## config.mk

```make
export PLATFORM = asap7
export DESIGN_NAME = video_cntr
export DESIGN_NICKNAME = d
export VERILOG_FILES = /design/src/rtl/video_cntr.sv
export SDC_FILE = /design/constraint.sdc
export NUM_CORES = 1
export LEC_CHECK = 0
export BUFFER_PORTS_ARGS = -buffer_cell BUFx2_ASAP7_75t_R
export CELL_PAD_IN_SITES_DETAIL_PLACEMENT = 1
export CELL_PAD_IN_SITES_GLOBAL_PLACEMENT = 1
export CORE_MARGIN = 3
export CORE_UTILIZATION = 45
export CORNER = BC
export DETAILED_ROUTE_END_ITERATION = 8
export PLACE_DENSITY = 0.82
export SLEW_MARGIN = 5
export SYNTH_ARGS = -nofsm -noshare
export SYNTH_HDL_FRONTEND = slang
export SYNTH_SLANG_ARGS = --single-unit
```

## constraint.sdc

```tcl
# times in ps, capacitances in fF
create_clock -name clk -period 420 [get_ports clk]
set_input_delay 42 -clock clk [delete_from_list [all_inputs] [get_ports clk]]
set_output_delay 42 -clock clk [all_outputs]
set_load 2 [all_outputs]
```

## src/rtl/video_cntr.sv

```systemverilog
`default_nettype none
// ============================================================================
// Module      : video_cntr
// Description : Raster position tracker for a video-out pixel stream.
//               Reports the (x, y) position of the pixel requested in the
//               current cycle. Both counters are plain registers, so overlay
//               logic can index position-dependent data from them
//               combinationally without a path back to the stream inputs.
// Revision    : 1.0 - initial release
// ----------------------------------------------------------------------------
// Parameters
//   H_W       width of h_cntr (pixels per line up to 2^H_W)
//   V_W       width of v_cntr (lines per frame up to 2^V_W)
// Ports
//   clk       in   1    video clock, rising edge
//   reset     in   1    synchronous, active-high reset
//   in_vsync  in   1    frame-start strobe; clears position
//   in_req    in   1    pixel request; one pixel consumed per high cycle
//   in_eol    in   1    last pixel of line (qualified by in_req)
//   in_eof    in   1    last pixel of frame (qualified by in_req)
//   h_cntr    out  H_W  x of the pixel requested this cycle
//   v_cntr    out  V_W  y of the pixel requested this cycle
// Build option
//   VIDEO_CNTR_SAT_EN  when defined, the counters saturate at their all-ones
//                      value instead of wrapping modulo 2^W.
// ============================================================================
module video_cntr #(
  parameter int H_W = 12,
  parameter int V_W = 11
) (
  input  logic           clk,
  input  logic           reset,
  input  logic           in_vsync,
  input  logic           in_req,
  input  logic           in_eol,
  input  logic           in_eof,
  output logic [H_W-1:0] h_cntr,
  output logic [V_W-1:0] v_cntr
);

  localparam logic [H_W-1:0] C_H_MAX = {H_W{1'b1}};
  localparam logic [V_W-1:0] C_V_MAX = {V_W{1'b1}};
  localparam logic [H_W-1:0] C_H_ONE = {{(H_W-1){1'b0}}, 1'b1};
  localparam logic [V_W-1:0] C_V_ONE = {{(V_W-1){1'b0}}, 1'b1};

  logic [H_W-1:0] h_cntr_q, h_cntr_d;
  logic [V_W-1:0] v_cntr_q, v_cntr_d;
  logic [H_W-1:0] w_h_inc;
  logic [V_W-1:0] w_v_inc;

  // Increment values; the saturating build pins each counter at all-ones.
`ifdef VIDEO_CNTR_SAT_EN
  assign w_h_inc = (h_cntr_q == C_H_MAX) ? C_H_MAX : h_cntr_q + C_H_ONE;
  assign w_v_inc = (v_cntr_q == C_V_MAX) ? C_V_MAX : v_cntr_q + C_V_ONE;
`else
  assign w_h_inc = h_cntr_q + C_H_ONE;
  assign w_v_inc = v_cntr_q + C_V_ONE;
`endif

  // Priority: vsync, then eof, eol and plain pixel (all qualified by in_req).
  // Without in_req the stream is in blanking and eol/eof are ignored.
  always_comb begin
    h_cntr_d = h_cntr_q;
    v_cntr_d = v_cntr_q;
    if (in_vsync) begin
      h_cntr_d = '0;
      v_cntr_d = '0;
    end else if (in_req) begin
      if (in_eof) begin
        h_cntr_d = '0;
        v_cntr_d = '0;
      end else if (in_eol) begin
        h_cntr_d = '0;
        v_cntr_d = w_v_inc;
      end else begin
        h_cntr_d = w_h_inc;
      end
    end
  end

  always_ff @(posedge clk) begin
    if (reset) begin
      h_cntr_q <= '0;
      v_cntr_q <= '0;
    end else begin
      h_cntr_q <= h_cntr_d;
      v_cntr_q <= v_cntr_d;
    end
  end

  assign h_cntr = h_cntr_q;
  assign v_cntr = v_cntr_q;

endmodule
`default_nettype wire

```

==> results of run 1 <==
-- cell usage in the layout (no fill, tap or decap) --
master     n
OR3x1      8
OR4x1      5
BUFx2     31
AO21x2     1
AO21x1     3
NOR3x1     1
OR3x2      1
NOR2x1     4
OA21x2     5
OA211x2    1
AND2x4     1
OAI21x1    4
OR2x2      3
AND3x1    15
OA31x2     1
OR5x1      3
AND4x1     6
BUFx12     1
XNOR2x2    3
AND2x2     6
DFFHQNx1  23
INVx2      3
XNOR2x1    3
NAND2x1    8
AND5x2     1
INVx1     23
-- stage by stage --
stage	power, W	hold slack [ps]	cells	worst slack [ps]	utilization, %
after detailed placement	0.0000937	47.2	202	240	57.4
after floorplan	0.0000925	45.8	135	265	-
after global placement	0.0000936	47.0	202	243	57.4
after global routing	0.000146	31.5	206	248	58.7
after CTS	0.000143	29.5	206	253	58.7
final	0.000143	31.1	206	254	58.7
-- worst paths after layout --
kind / endpoint / cells past startpoint
worst max register to register: v_cntr[10] / 4
worst min-delay path: h_cntr[0] / 3
worst max-delay path: h_cntr[0] / 2
worst min register to register: v_cntr[4] / 2
-- layer usage --
metal | share of wire [%] | vias to the layer above | GRT usage [%]
M1 | - | 504 | -
M2 | 37 | 653 | 6.42
M3 | 48 | 59 | 6.63
M4 | 9.7 | 21 | 1.82
M5 | 4.9 | 0 | 1.14
M6 | 0 | 0 | 0
M7 | 0 | - | 0
-- kinds of logic (layout without fill, tap and decap cells) --
family / Yosys count / count (layout) / synth area share, %
compound gates: 15 / 15 / 9.89
xor+xnor: 6 / 6 / 5.93
buf+inv: 29 / 58 / 9.11
flops: 23 / 23 / 39.6
simple gates: 62 / 62 / 35.5
-- sequential cells by signal, summed over array words and instances (netlist names) --
register,count
h_cntr,12
v_cntr,11
-- worst register-to-register path, delay by kind of cell, from the launching register on --
family	cells	stage delay [ps]
xor+xnor	1	12
simple gates	3	93
flops	1	52
-- power by group --
part / total [W] / internal [W] / switching (W)
Combinational: 0.00000761 / 0.00000277 / 0.00000483
Sequential: 0.0000828 / 0.0000823 / 0.000000463
Clock: 0.0000525 / 0.0000259 / 0.0000265
-- synthesized netlist by cell type --
| cell | count | area share (%) |
|---|---|---|
| BUFx2 | 1 | 0.43 |
| OR5x1 | 3 | 2.1 |
| AO21x1 | 3 | 1.5 |
| XNOR2x2 | 3 | 2.8 |
| AND3x1 | 15 | 7.7 |
| BUFx6f | 2 | 1.7 |
| AND2x4 | 1 | 0.86 |
| AND5x2 | 1 | 1.7 |
| AND4x1 | 6 | 3.6 |
| INVx1 | 23 | 5.9 |
| OA21x2 | 5 | 3.0 |
| OAI21x1 | 4 | 2.8 |
| OR3x2 | 1 | 0.60 |
| OR4x1 | 5 | 3.0 |
| NOR3x1 | 1 | 0.95 |
| OA31x2 | 1 | 1.3 |
| OA211x2 | 1 | 0.69 |
| OR3x1 | 8 | 4.1 |
| DFFHQNx1 | 23 | 40 |
| AND2x2 | 6 | 3.1 |
| OR2x2 | 3 | 1.5 |
| NAND2x1 | 8 | 4.1 |
| NOR2x1 | 4 | 2.1 |
| XNOR2x1 | 3 | 3.1 |
| INVx2 | 3 | 1.0 |
| AO21x2 | 1 | 0.60 |
-- final cells by class --
type | count | share of cell area (%)
Multi-Input combinational cell | 83 | 42.9
Clock buffer | 4 | 2.23
Timing Repair Buffer | 28 | 10.1
Inverter | 26 | 5.81
Tap cell | 42 | 6.03
Sequential cell | 23 | 33.0
==> metrics.md, run 1 <==
| Metric | Value |
|---|---|
| Drt first pass iters | `2` |
| Die extent in y | `12.1 um` |
| Fin. Hold Viols | `0` |
| Post-CTS repair timing setup buffer count | `0` |
| Syn_nets | `141` |
| CP startpoint kind | `register` |
| Post-DRT Antenna Nets | `0` |
| WL M2 | `146 um` |
| CP Cell Sequence | `INVx2 -> BUFx2` |
| Multi-input gate area | `8.70 sq um` |
| RR Startpoint | `v_cntr[0]` |
| Hold path startpoint | `in_vsync` |
| Clock-pin slew on the worst setup and hold paths | `30 ps` |
| Placeable Area | `34.6 sq um` |
| Antenna cells | `0` |
| Hold crit path type | `input port to register` |
| Max VDD drop | `between 2000 and 2500 uV` |
| Initial Util | `49.0%` |
| Drt total wl | `a little under 400 um` |
| Final #Nets | `171` |
| Num CTS Buffers | `3` |
| Grt ovf | `0` |
| Clk buf depth | `2` |
| Dpl hpwl | `between 300 and 400 um` |
| Clock Sinks | `23` |
| Global Route Usage Sum | `3.29%` |
| Slowest stage cell on the critical path | `DFFHQNx1` |
| Routed len/inst | `1.90 um` |
| Max-cap check violation count | `0` |
| Row cnt | `21` |
| Max Transition Viols Final | `0` |
| Port Buffer Count | `28` |
| Reg2reg setup slack | `257 ps` |
| Delay-heaviest family, CP | `flip-flops` |
| # IOs | `29` |
| Vias/cell | `approximately 6` |
| Leakage | `approximately 12 nW` |
| Fraction of layout cells with a size suffix above 1 | `~35%` |
| Synth Warn # | `1` |
| Slew margin rel. | `between 70% and 80%` |
| Setup TNS Final | `0 ps` |
| Via count | `roughly 1200` |
| Critical path peak fanout | `6` |
| Status | `finished clean` |
| CTS Root Cell | `BUFx2` |
| Vias in the first global route | `approximately 1300` |
| Final setup fails | `0` |
| Drt initial violations | `14` |
| Placer Congestion | `0.465` |
| CTS tree | `done` |
| Minimum clock period | `approximately 170 ps` |
| CP Buf/Inv Count | `2` |
| RSZ-0062 raised after global routing | `no` |
| Post_cts resized | `0` |
| Max H-tree Level | `1` |
| Worst-Skew Late Latency | `37 ps` |
| Max stage delay on crit path | `about 56 ps` |
| Critical path startpoint | `h_cntr[0]` |
| M4 WL | `between 30 and 40 um` |
| Final period util | `between 30% and 40%` |
| Number of distinct library cells after synthesis | `26` |
| Routed wl M3 | `187 um` |
| First-pass GRT wire length | `636 um` |
| DRC | `0` |
| Arr. time, crit path | `about 120 ps` |
| Die area | `147 sq um` |
| Max Clk Rate | `6040 MHz` |
| Yosys reg bits | `23` |
| Die width | `12.1 um` |
| Crit Path Class | `register to output port` |
| Sequential area share after synthesis | `39.6%` |
| Fill count | `259` |
| Crit end category | `output port` |
| PwrDens | `7030 nW/um^2` |
| Design area | `20.3 sq um` |
| Critical Path RT | `378 ps` |
| Mean area per synthesized cell | `0.126 sq um` |
| Synthesized cell area | `17.0 sq um` |
| Largest net degree at the start of global routing | `14` |
| Dpl cell area | `19.9 sq um` |
| Worst Skew | `3.09 ps` |
| Post-Syn Instances | `135` |
| Sequential Area | `6.71 sq um` |
| Worst-Margin Slew | `about 64 ps` |
| Area growth, synth to finish | `19.8%` |
| CTS Hold Bufs | `0` |
Note: power is estimated with default switching activity, not from simulation.
==> run 2, diff against run 1 <==
--- a/config.mk
+++ b/config.mk
@@ -9,10 +9,10 @@
 export CELL_PAD_IN_SITES_DETAIL_PLACEMENT = 1
 export CELL_PAD_IN_SITES_GLOBAL_PLACEMENT = 1
 export CORE_MARGIN = 3
-export CORE_UTILIZATION = 45
+export CORE_UTILIZATION = 38
 export CORNER = BC
 export DETAILED_ROUTE_END_ITERATION = 8
-export PLACE_DENSITY = 0.82
+export PLACE_DENSITY = 0.74
 export SLEW_MARGIN = 5
 export SYNTH_ARGS = -nofsm -noshare
 export SYNTH_HDL_FRONTEND = slang
==> constraint.sdc (replaced) <==
# times in ps, capacitances in fF
create_clock -name clk -period 135 [get_ports clk]
set_input_delay 13.5 -clock clk [delete_from_list [all_inputs] [get_ports clk]]
set_output_delay 13.5 -clock clk [all_outputs]
set_load 2 [all_outputs]
==> metrics.md, run 2 (synthesis results as in run 1) <==
| Metric | Value |
|---|---|
| Global Route Usage Sum | `3.59% (was 3.29%)` |
| DRC | `0 (unchanged)` |
| Antenna cells | `0 (unchanged)` |
| Worst Setup Slack post-DPL | `-16.8 ps (was 240 ps)` |
| Drt first pass iters | `2 (unchanged)` |
| Placer Congestion | `0.476 (was 0.465)` |
| Die extent in y | `12.7 um (was 12.1 um)` |
| Critical path peak fanout | `8 (was 6)` |
| Routing usage on M4 | `1.66% (was 1.82%)` |
| Hold path endpoint | `h_cntr[11] (was h_cntr[0])` |
| Status | `complete, but fails checks (was finished clean)` |
| Final WS setup | `-11.9 ps (was 254 ps)` |
| Fill count | `335 (was 259)` |
| Fin. Hold Viols | `0 (unchanged)` |
| Grt M2 use | `6.64% (was 6.42%)` |
| Setup TNS Final | `-126 ps (was 0 ps)` |
| Max Transition Viols Final | `0 (unchanged)` |
| GR Layer Usage M3 | `8.12% (was 6.63%)` |
| # IOs | `29 (unchanged)` |
| Via count | `1469 (was 1237)` |
| Slowest stage cell on the critical path | `DFFHQNx2 (was DFFHQNx1)` |
| RR Endpoint | `h_cntr[10] (was v_cntr[10])` |
| Hold Slack | `11.8 ps (was 31.1 ps)` |
| Post-DRT Antenna Nets | `0 (unchanged)` |
| Failing checks | `setup timing` |
| Final period util | `109%` |
| Power Total | `0.000460 W (was 0.000143 W)` |
| Clock Sinks | `23 (unchanged)` |
| CP Cell Sequence | `INVx2 -> AND5x2 -> AND4x1 -> OA211x2 (was INVx2 -> BUFx2)` |
| Commonest cells after routing, fill and taps aside | `BUFx3, DFFHQNx1, BUFx2 (was BUFx2, INVx1, DFFHQNx1)` |
| GR peak layer | `M3 (unchanged)` |
| Num CTS Buffers | `3 (unchanged)` |
| Design area | `26.4 sq um (was 20.3 sq um)` |
| Port Buffer Count | `28 (unchanged)` |
| Critical Path RT | `167 ps (was 378 ps)` |
| Max-cap check violation count | `0 (unchanged)` |
| Routed len/inst | `1.88 um (was 1.90 um)` |
| Largest net degree at the start of global routing | `14 (unchanged)` |
| Vias/cell | `5.56 (was 6.00)` |
| Vias in the first global route | `1509 (was 1250)` |
| Max H-tree Level | `1 (unchanged)` |
| Max Clk Rate | `6810 MHz` |
| CTS Root Cell | `BUFx2 (unchanged)` |
| Crit end category | `register (was output port)` |
| Commonest non-fill, non-tap cell in the layout | `BUFx3 (was BUFx2)` |
| RSZ-0062 raised after global routing | `yes (was no)` |
| Initial Util | `41.1% (was 49.0%)` |
| Worst Hold Depth | `4 (was 3)` |
| Final setup fails | `22 (was 0)` |
| Row cnt | `23 (was 21)` |
| Dpl hpwl | `368 um (was 325 um)` |
| Reg2Reg Depth | `4 (unchanged)` |
| Worst-Margin Slew | `52.3 ps (was 64.4 ps)` |
| PwrDens | `17400 nW/um^2 (was 7030 nW/um^2)` |
| Worst Skew | `3.60 ps (was 3.09 ps)` |
| Dpl cell area | `22.5 sq um (was 19.9 sq um)` |
| Hold crit path type | `input port to register (unchanged)` |
| Final #Nets | `225 (was 171)` |
| CP startpoint kind | `register (unchanged)` |
| Minimum clock period | `147 ps` |
| Largest register FFs | `12 (unchanged)` |
| Crit Path Class | `register to register (was register to output port)` |
| Slew margin rel. | `83.6% (was 79.9%)` |
| Clock-pin slew on the worst setup and hold paths | `31 ps (was 30 ps)` |
| CTS tree | `done (unchanged)` |
| Reg2reg setup slack | `-12 ps (was 257 ps)` |
| Area growth, synth to finish | `55.5% (was 19.8%)` |
| Arr. time, crit path | `179 ps (was 124 ps)` |
| First-pass GRT wire length | `749 um (was 636 um)` |
| Drt total wl | `495 um (was 391 um)` |
| Die width | `12.7 um (was 12.1 um)` |
| Fraction of layout cells with a size suffix above 1 | `56.9% (was 35.4%)` |
| RR Startpoint | `h_cntr[0] (was v_cntr[0])` |
| Clk buf depth | `2 (unchanged)` |
| Grt ovf | `0 (unchanged)` |
| Hold path startpoint | `in_vsync (unchanged)` |
| Die area | `161 sq um (was 147 sq um)` |
| Max stage delay on crit path | `49 ps (was 56 ps)` |
| Worst-Skew Late Latency | `37 ps (about the same)` |
| Leakage | `21.8 nW (was 12.4 nW)` |
| Placeable Area | `41.2 sq um (was 34.6 sq um)` |
| Max VDD drop | `6000 uV (was 2300 uV)` |
| Drt initial violations | `31 (was 14)` |
[run 2: layout make-up]
class | instances | area (sq um) | area share, %
timing repair buffer | 82 | 7.79 | 29.5
inverter | 26 | 1.37 | 5.20
sequential | 23 | 6.72 | 25.5
tap | 46 | 1.34 | 5.09
clock buffer | 4 | 0.452 | 1.71
multi-input combinational | 83 | 8.70 | 33.0
[run 2: power breakdown]
part	internal [W]	leakage, nW	switching (W)
sequential	0.000256	3.84	0.000000609
clock	0.0000807	0.359	0.0000835
combinational	0.0000198	17.6	0.0000193
[run 2: critical path, delay by kind of cell (launching register included)]
family	cells	cell delay (ps)
buffers and inverters	1	10
DFF	1	49
AOI/OAI and AO/OA	1	19
and+or+nand+nor	2	62
[run 2: per-layer routing]
metal,wire length [um],up-vias
M1,-,612
M2,183,782
M3,261,56
M4,41,19
M5,8,0
M6,0,0
M7,0,-
[run 2: repair_timing]
| action | CTS | global route |
|---|---|---|
| pin swaps | 12 | 9 |
| gates cloned | 0 | 0 |
| hold buffers | 0 | 0 |
| setup buffers | 17 | 9 |
| endpoints found under the setup margin | 25 | 34 |
| gates resized for setup | 11 | 34 |
[run 2: through the flow]
stage               utilization [%]  instances
CTS                            59.7        255
global route                   63.9        264
global placement               54.6        234
finish                         63.9        264
floorplan                         -        135
detailed placement             54.6        234
[run 2: worst max path at each step]
stage	cells past startpoint	start	endpoint
final	4	h_cntr[0]	h_cntr[10]
after detailed placement	4	h_cntr[5]	h_cntr[10]
after floorplan	4	v_cntr[0]	v_cntr[10]
after global routing	4	v_cntr[7]	v_cntr[10]
after CTS	4	h_cntr[1]	h_cntr[4]
after global placement	4	h_cntr[5]	h_cntr[10]
==> run 3, diff against run 2 <==
--- a/config.mk
+++ b/config.mk
@@ -5,6 +5,7 @@
 export SDC_FILE = /design/constraint.sdc
 export NUM_CORES = 1
 export LEC_CHECK = 0
+export ABC_AREA = 1
 export BUFFER_PORTS_ARGS = -buffer_cell BUFx2_ASAP7_75t_R
 export CELL_PAD_IN_SITES_DETAIL_PLACEMENT = 1
 export CELL_PAD_IN_SITES_GLOBAL_PLACEMENT = 1
@@ -12,7 +13,7 @@
 export CORE_UTILIZATION = 38
 export CORNER = BC
 export DETAILED_ROUTE_END_ITERATION = 8
-export PLACE_DENSITY = 0.74
+export PLACE_DENSITY = 0.73
 export SLEW_MARGIN = 5
 export SYNTH_ARGS = -nofsm -noshare
 export SYNTH_HDL_FRONTEND = slang
==> metrics.md, run 3 <==
| Metric | Value |
|---|---|
| Hold crit path type | `input port to register (unchanged)` |
| Final WS setup | `-9.58 ps (was -11.9 ps)` |
| Max stage delay on crit path | `49 ps (about the same)` |
| Final setup fails | `16 (was 22)` |
| Clock Power Share | `35.4% (was 35.7%)` |
| Clock Sinks | `23 (unchanged)` |
| Status | `complete, but fails checks (unchanged)` |
| Synth Warn # | `1 (unchanged)` |
| Die area | `170 sq um (was 161 sq um)` |
| Largest register FFs | `12 (unchanged)` |
| Slew margin rel. | `90.2% (was 83.6%)` |
| Max Clk Rate | `6920 MHz (was 6810 MHz)` |
| RSZ-0062 raised after global routing | `yes (unchanged)` |
| Fraction of layout cells with a size suffix above 1 | `52.2% (was 56.9%)` |
| Drt total wl | `486 um (was 495 um)` |
| Die extent in y | `13.0 um (was 12.7 um)` |
| Clock-pin slew on the worst setup and hold paths | `30 ps (was 31 ps)` |
| Drt first pass iters | `2 (unchanged)` |
| Logic pwr share | `9.7% (was 8.5%)` |
| CTS tree | `done (unchanged)` |
| First-pass GRT wire length | `734 um (was 749 um)` |
| Clk buf depth | `2 (unchanged)` |
| Failing checks | `setup timing (unchanged)` |
| CP startpoint kind | `register (unchanged)` |
| Final period util | `107% (was 109%)` |
| Max Transition Viols Final | `0 (unchanged)` |
| Switching share of power | `23.8% (was 22.5%)` |
| Fin. Hold Viols | `0 (unchanged)` |
| WL M2 | `171 um (was 183 um)` |
| Top-area cell type share of the netlist area | `35.7% (was 39.6%)` |
| Row cnt | `25 (was 23)` |
| Mean area per synthesized cell | `0.125 sq um (was 0.126 sq um)` |
| Largest net degree at the start of global routing | `14 (unchanged)` |
| Routed wl M3 | `245 um (was 261 um)` |
| P_sw | `0.000111 W (was 0.000103 W)` |
| Prevailing post-synth register cell | `DFFHQNx1 (unchanged)` |
| Placer Congestion | `0.507 (was 0.476)` |
| Design area | `27.8 sq um (was 26.4 sq um)` |
| Post-synth top area cell | `DFFHQNx1 (unchanged)` |
| Routed len/inst | `1.76 um (was 1.88 um)` |
| Critical Path RT | `164 ps (was 167 ps)` |
| Post-synth ARST share | `0% (unchanged)` |
| Dominant cell by count in the synthesized netlist | `INVx1` |
| Fin util | `59.2% (was 63.9%)` |
| Critical path peak fanout | `3 (was 8)` |
| Antenna cells | `0 (unchanged)` |
| Leakage | `20.3 nW (was 21.8 nW)` |
| Num CTS Buffers | `3 (unchanged)` |
| Vias/cell | `5.42 (was 5.56)` |
| Dpl cell area | `25.0 sq um (was 22.5 sq um)` |
| Die width | `13.0 um (was 12.7 um)` |
| # IOs | `29 (unchanged)` |
| CP Buf/Inv Count | `0 (was 1)` |
| Initial Util | `39.9% (was 41.1%)` |
| Sequential cell fraction of total power | `54.9% (was 55.8%)` |
| Port Buffer Count | `28 (unchanged)` |
| Yosys reg bits | `23 (unchanged)` |
| Final #Nets | `233 (was 225)` |
| Worst Skew | `3.34 ps (was 3.60 ps)` |
| PwrDens | `16800 nW/um^2 (was 17400 nW/um^2)` |
| Top cells by count, synth | `INVx1, DFFHQNx1, NAND2x1 (was DFFHQNx1, INVx1, AND3x1)` |
| Commonest non-fill, non-tap cell in the layout | `BUFx3 (unchanged)` |
| Max VDD drop | `5330 uV (was 6000 uV)` |
| Area contributors post-synth | `DFFHQNx1, NAND2x1, NOR2x2 (was DFFHQNx1, AND3x1, INVx1)` |
| Power Total | `0.000468 W (was 0.000460 W)` |
| Syn_nets | `156 (was 141)` |
| Delay-heaviest family, CP | `simple AND/OR/NAND/NOR gates (unchanged)` |
| M4 WL | `41 um (unchanged)` |
| Post-DRT Antenna Nets | `0 (unchanged)` |
| Dpl hpwl | `372 um (was 368 um)` |
| DRC | `0 (unchanged)` |
| CTS Root Cell | `BUFx2 (unchanged)` |
| Crit end category | `register (unchanged)` |
| Grt ovf | `0 (unchanged)` |
| Global Route Usage Sum | `3.45% (was 3.59%)` |
| Worst-Skew Late Latency | `37 ps (about the same)` |
| Slowest stage cell on the critical path | `DFFHQNx1 (was DFFHQNx2)` |
| Max-cap check violation count | `0 (unchanged)` |
| Synthesized cell area | `18.8 sq um (was 17.0 sq um)` |
| Post-Syn Instances | `150 (was 135)` |
| Crit Path Class | `register to register (unchanged)` |
| Pint | `0.000357 W (about the same)` |
| Arr. time, crit path | `174 ps (was 179 ps)` |
| Drt initial violations | `4 (was 31)` |
| Worst-Margin Slew | `31.4 ps (was 52.3 ps)` |
| Commonest cells after routing, fill and taps aside | `BUFx3, DFFHQNx1, BUFx2 (unchanged)` |
| Placeable Area | `47.0 sq um (was 41.2 sq um)` |
| Max H-tree Level | `1 (unchanged)` |
| Fill count | `362 (was 335)` |
| Via count | `1495 (was 1469)` |
| Area growth, synth to finish | `48.3% (was 55.5%)` |
| CP Cell Sequence | `NOR2x2 -> NAND3x2 -> NOR3x1 -> NAND2x1 -> AND3x1 (was INVx2 -> AND5x2 -> AND4x1 -> OA211x2)` |
| Minimum clock period | `145 ps (was 147 ps)` |
| Vias in the first global route | `1539 (was 1509)` |
| Number of distinct library cells after synthesis | `23 (was 26)` |
| Sequential area share after synthesis | `35.7% (was 39.6%)` |
## run 3: routing by layer
| layer | vias up | share of wire (%) | GRT usage (%) |
|---|---|---|---|
| M1 | 616 | - | - |
| M2 | 813 | 35 | 5.95 |
| M3 | 48 | 50 | 7.22 |
| M4 | 18 | 8.4 | 2.17 |
| M5 | 0 | 5.8 | 1.45 |
| M6 | 0 | 0 | 0 |
| M7 | - | 0 | 0 |
## run 3: power by group through the flow
stage / sequential, W / combinational (W) / clock, W
final: 0.000257 / 0.0000453 / 0.000166
after CTS: 0.000257 / 0.0000460 / 0.000168
after floorplan: 0.000268 / 0.0000274 / 0
after global placement: 0.000268 / 0.0000406 / 0
after detailed placement: 0.000268 / 0.0000412 / 0
after global routing: 0.000258 / 0.0000472 / 0.000176
## run 3: worst paths after layout
path / startpoint / to / slack (ps) / cells past startpoint
min: in_req / h_cntr[1] / 4 / 3
max reg2reg: h_cntr[0] / h_cntr[6] / -10 / 5
min reg2reg: h_cntr[9] / h_cntr[9] / 38 / 1
max: h_cntr[0] / h_cntr[6] / -10 / 5
## run 3: repair_timing
| item | in CTS | in global routing |
|---|---|---|
| hold buffers | 0 | 0 |
| pin swaps | 3 | 8 |
| setup endpoints to repair | 27 | 28 |
| setup buffers | 12 | 4 |
| resized for setup | 19 | 17 |
## run 3: area by class of cell
type	instances	area (sq um)	share of cell area, %
Clock buffer	4	0.452	1.62
Inverter	31	1.71	6.13
Multi-Input combinational cell	95	10.7	38.4
Sequential cell	23	6.71	24.1
Tap cell	50	1.46	5.24
Timing Repair Buffer	73	6.82	24.5
## run 3: per-stage QoR
| step | cells | setup TNS, ps | hold WS (ps) | setup WS, ps |
|---|---|---|---|---|
| floorplan | 150 | -140 | 25.8 | -14.5 |
| global placement | 258 | -131 | 36.1 | -14.2 |
| detailed placement | 258 | -165 | 36.6 | -16.2 |
| CTS | 273 | -89.0 | 3.44 | -10.1 |
| global route | 276 | -219 | 3.79 | -17.0 |
| finish | 276 | -88.5 | 4.03 | -9.58 |
## run 3: cells by family (layout without fill, tap and decap cells)
family          after synthesis  count (layout)  share of synthesized area (%)
flops                        23              23                           35.7
buf+inv                      32             108                           9.09
xor+xnor                      1               1                          0.855
simple gates                 71              71                           40.9
compound gates               23              23                           13.4
## run 3: worst min-delay path: stages
cell and delay, ps:
BUFx2 14, AO21x1 15, AND3x1 12
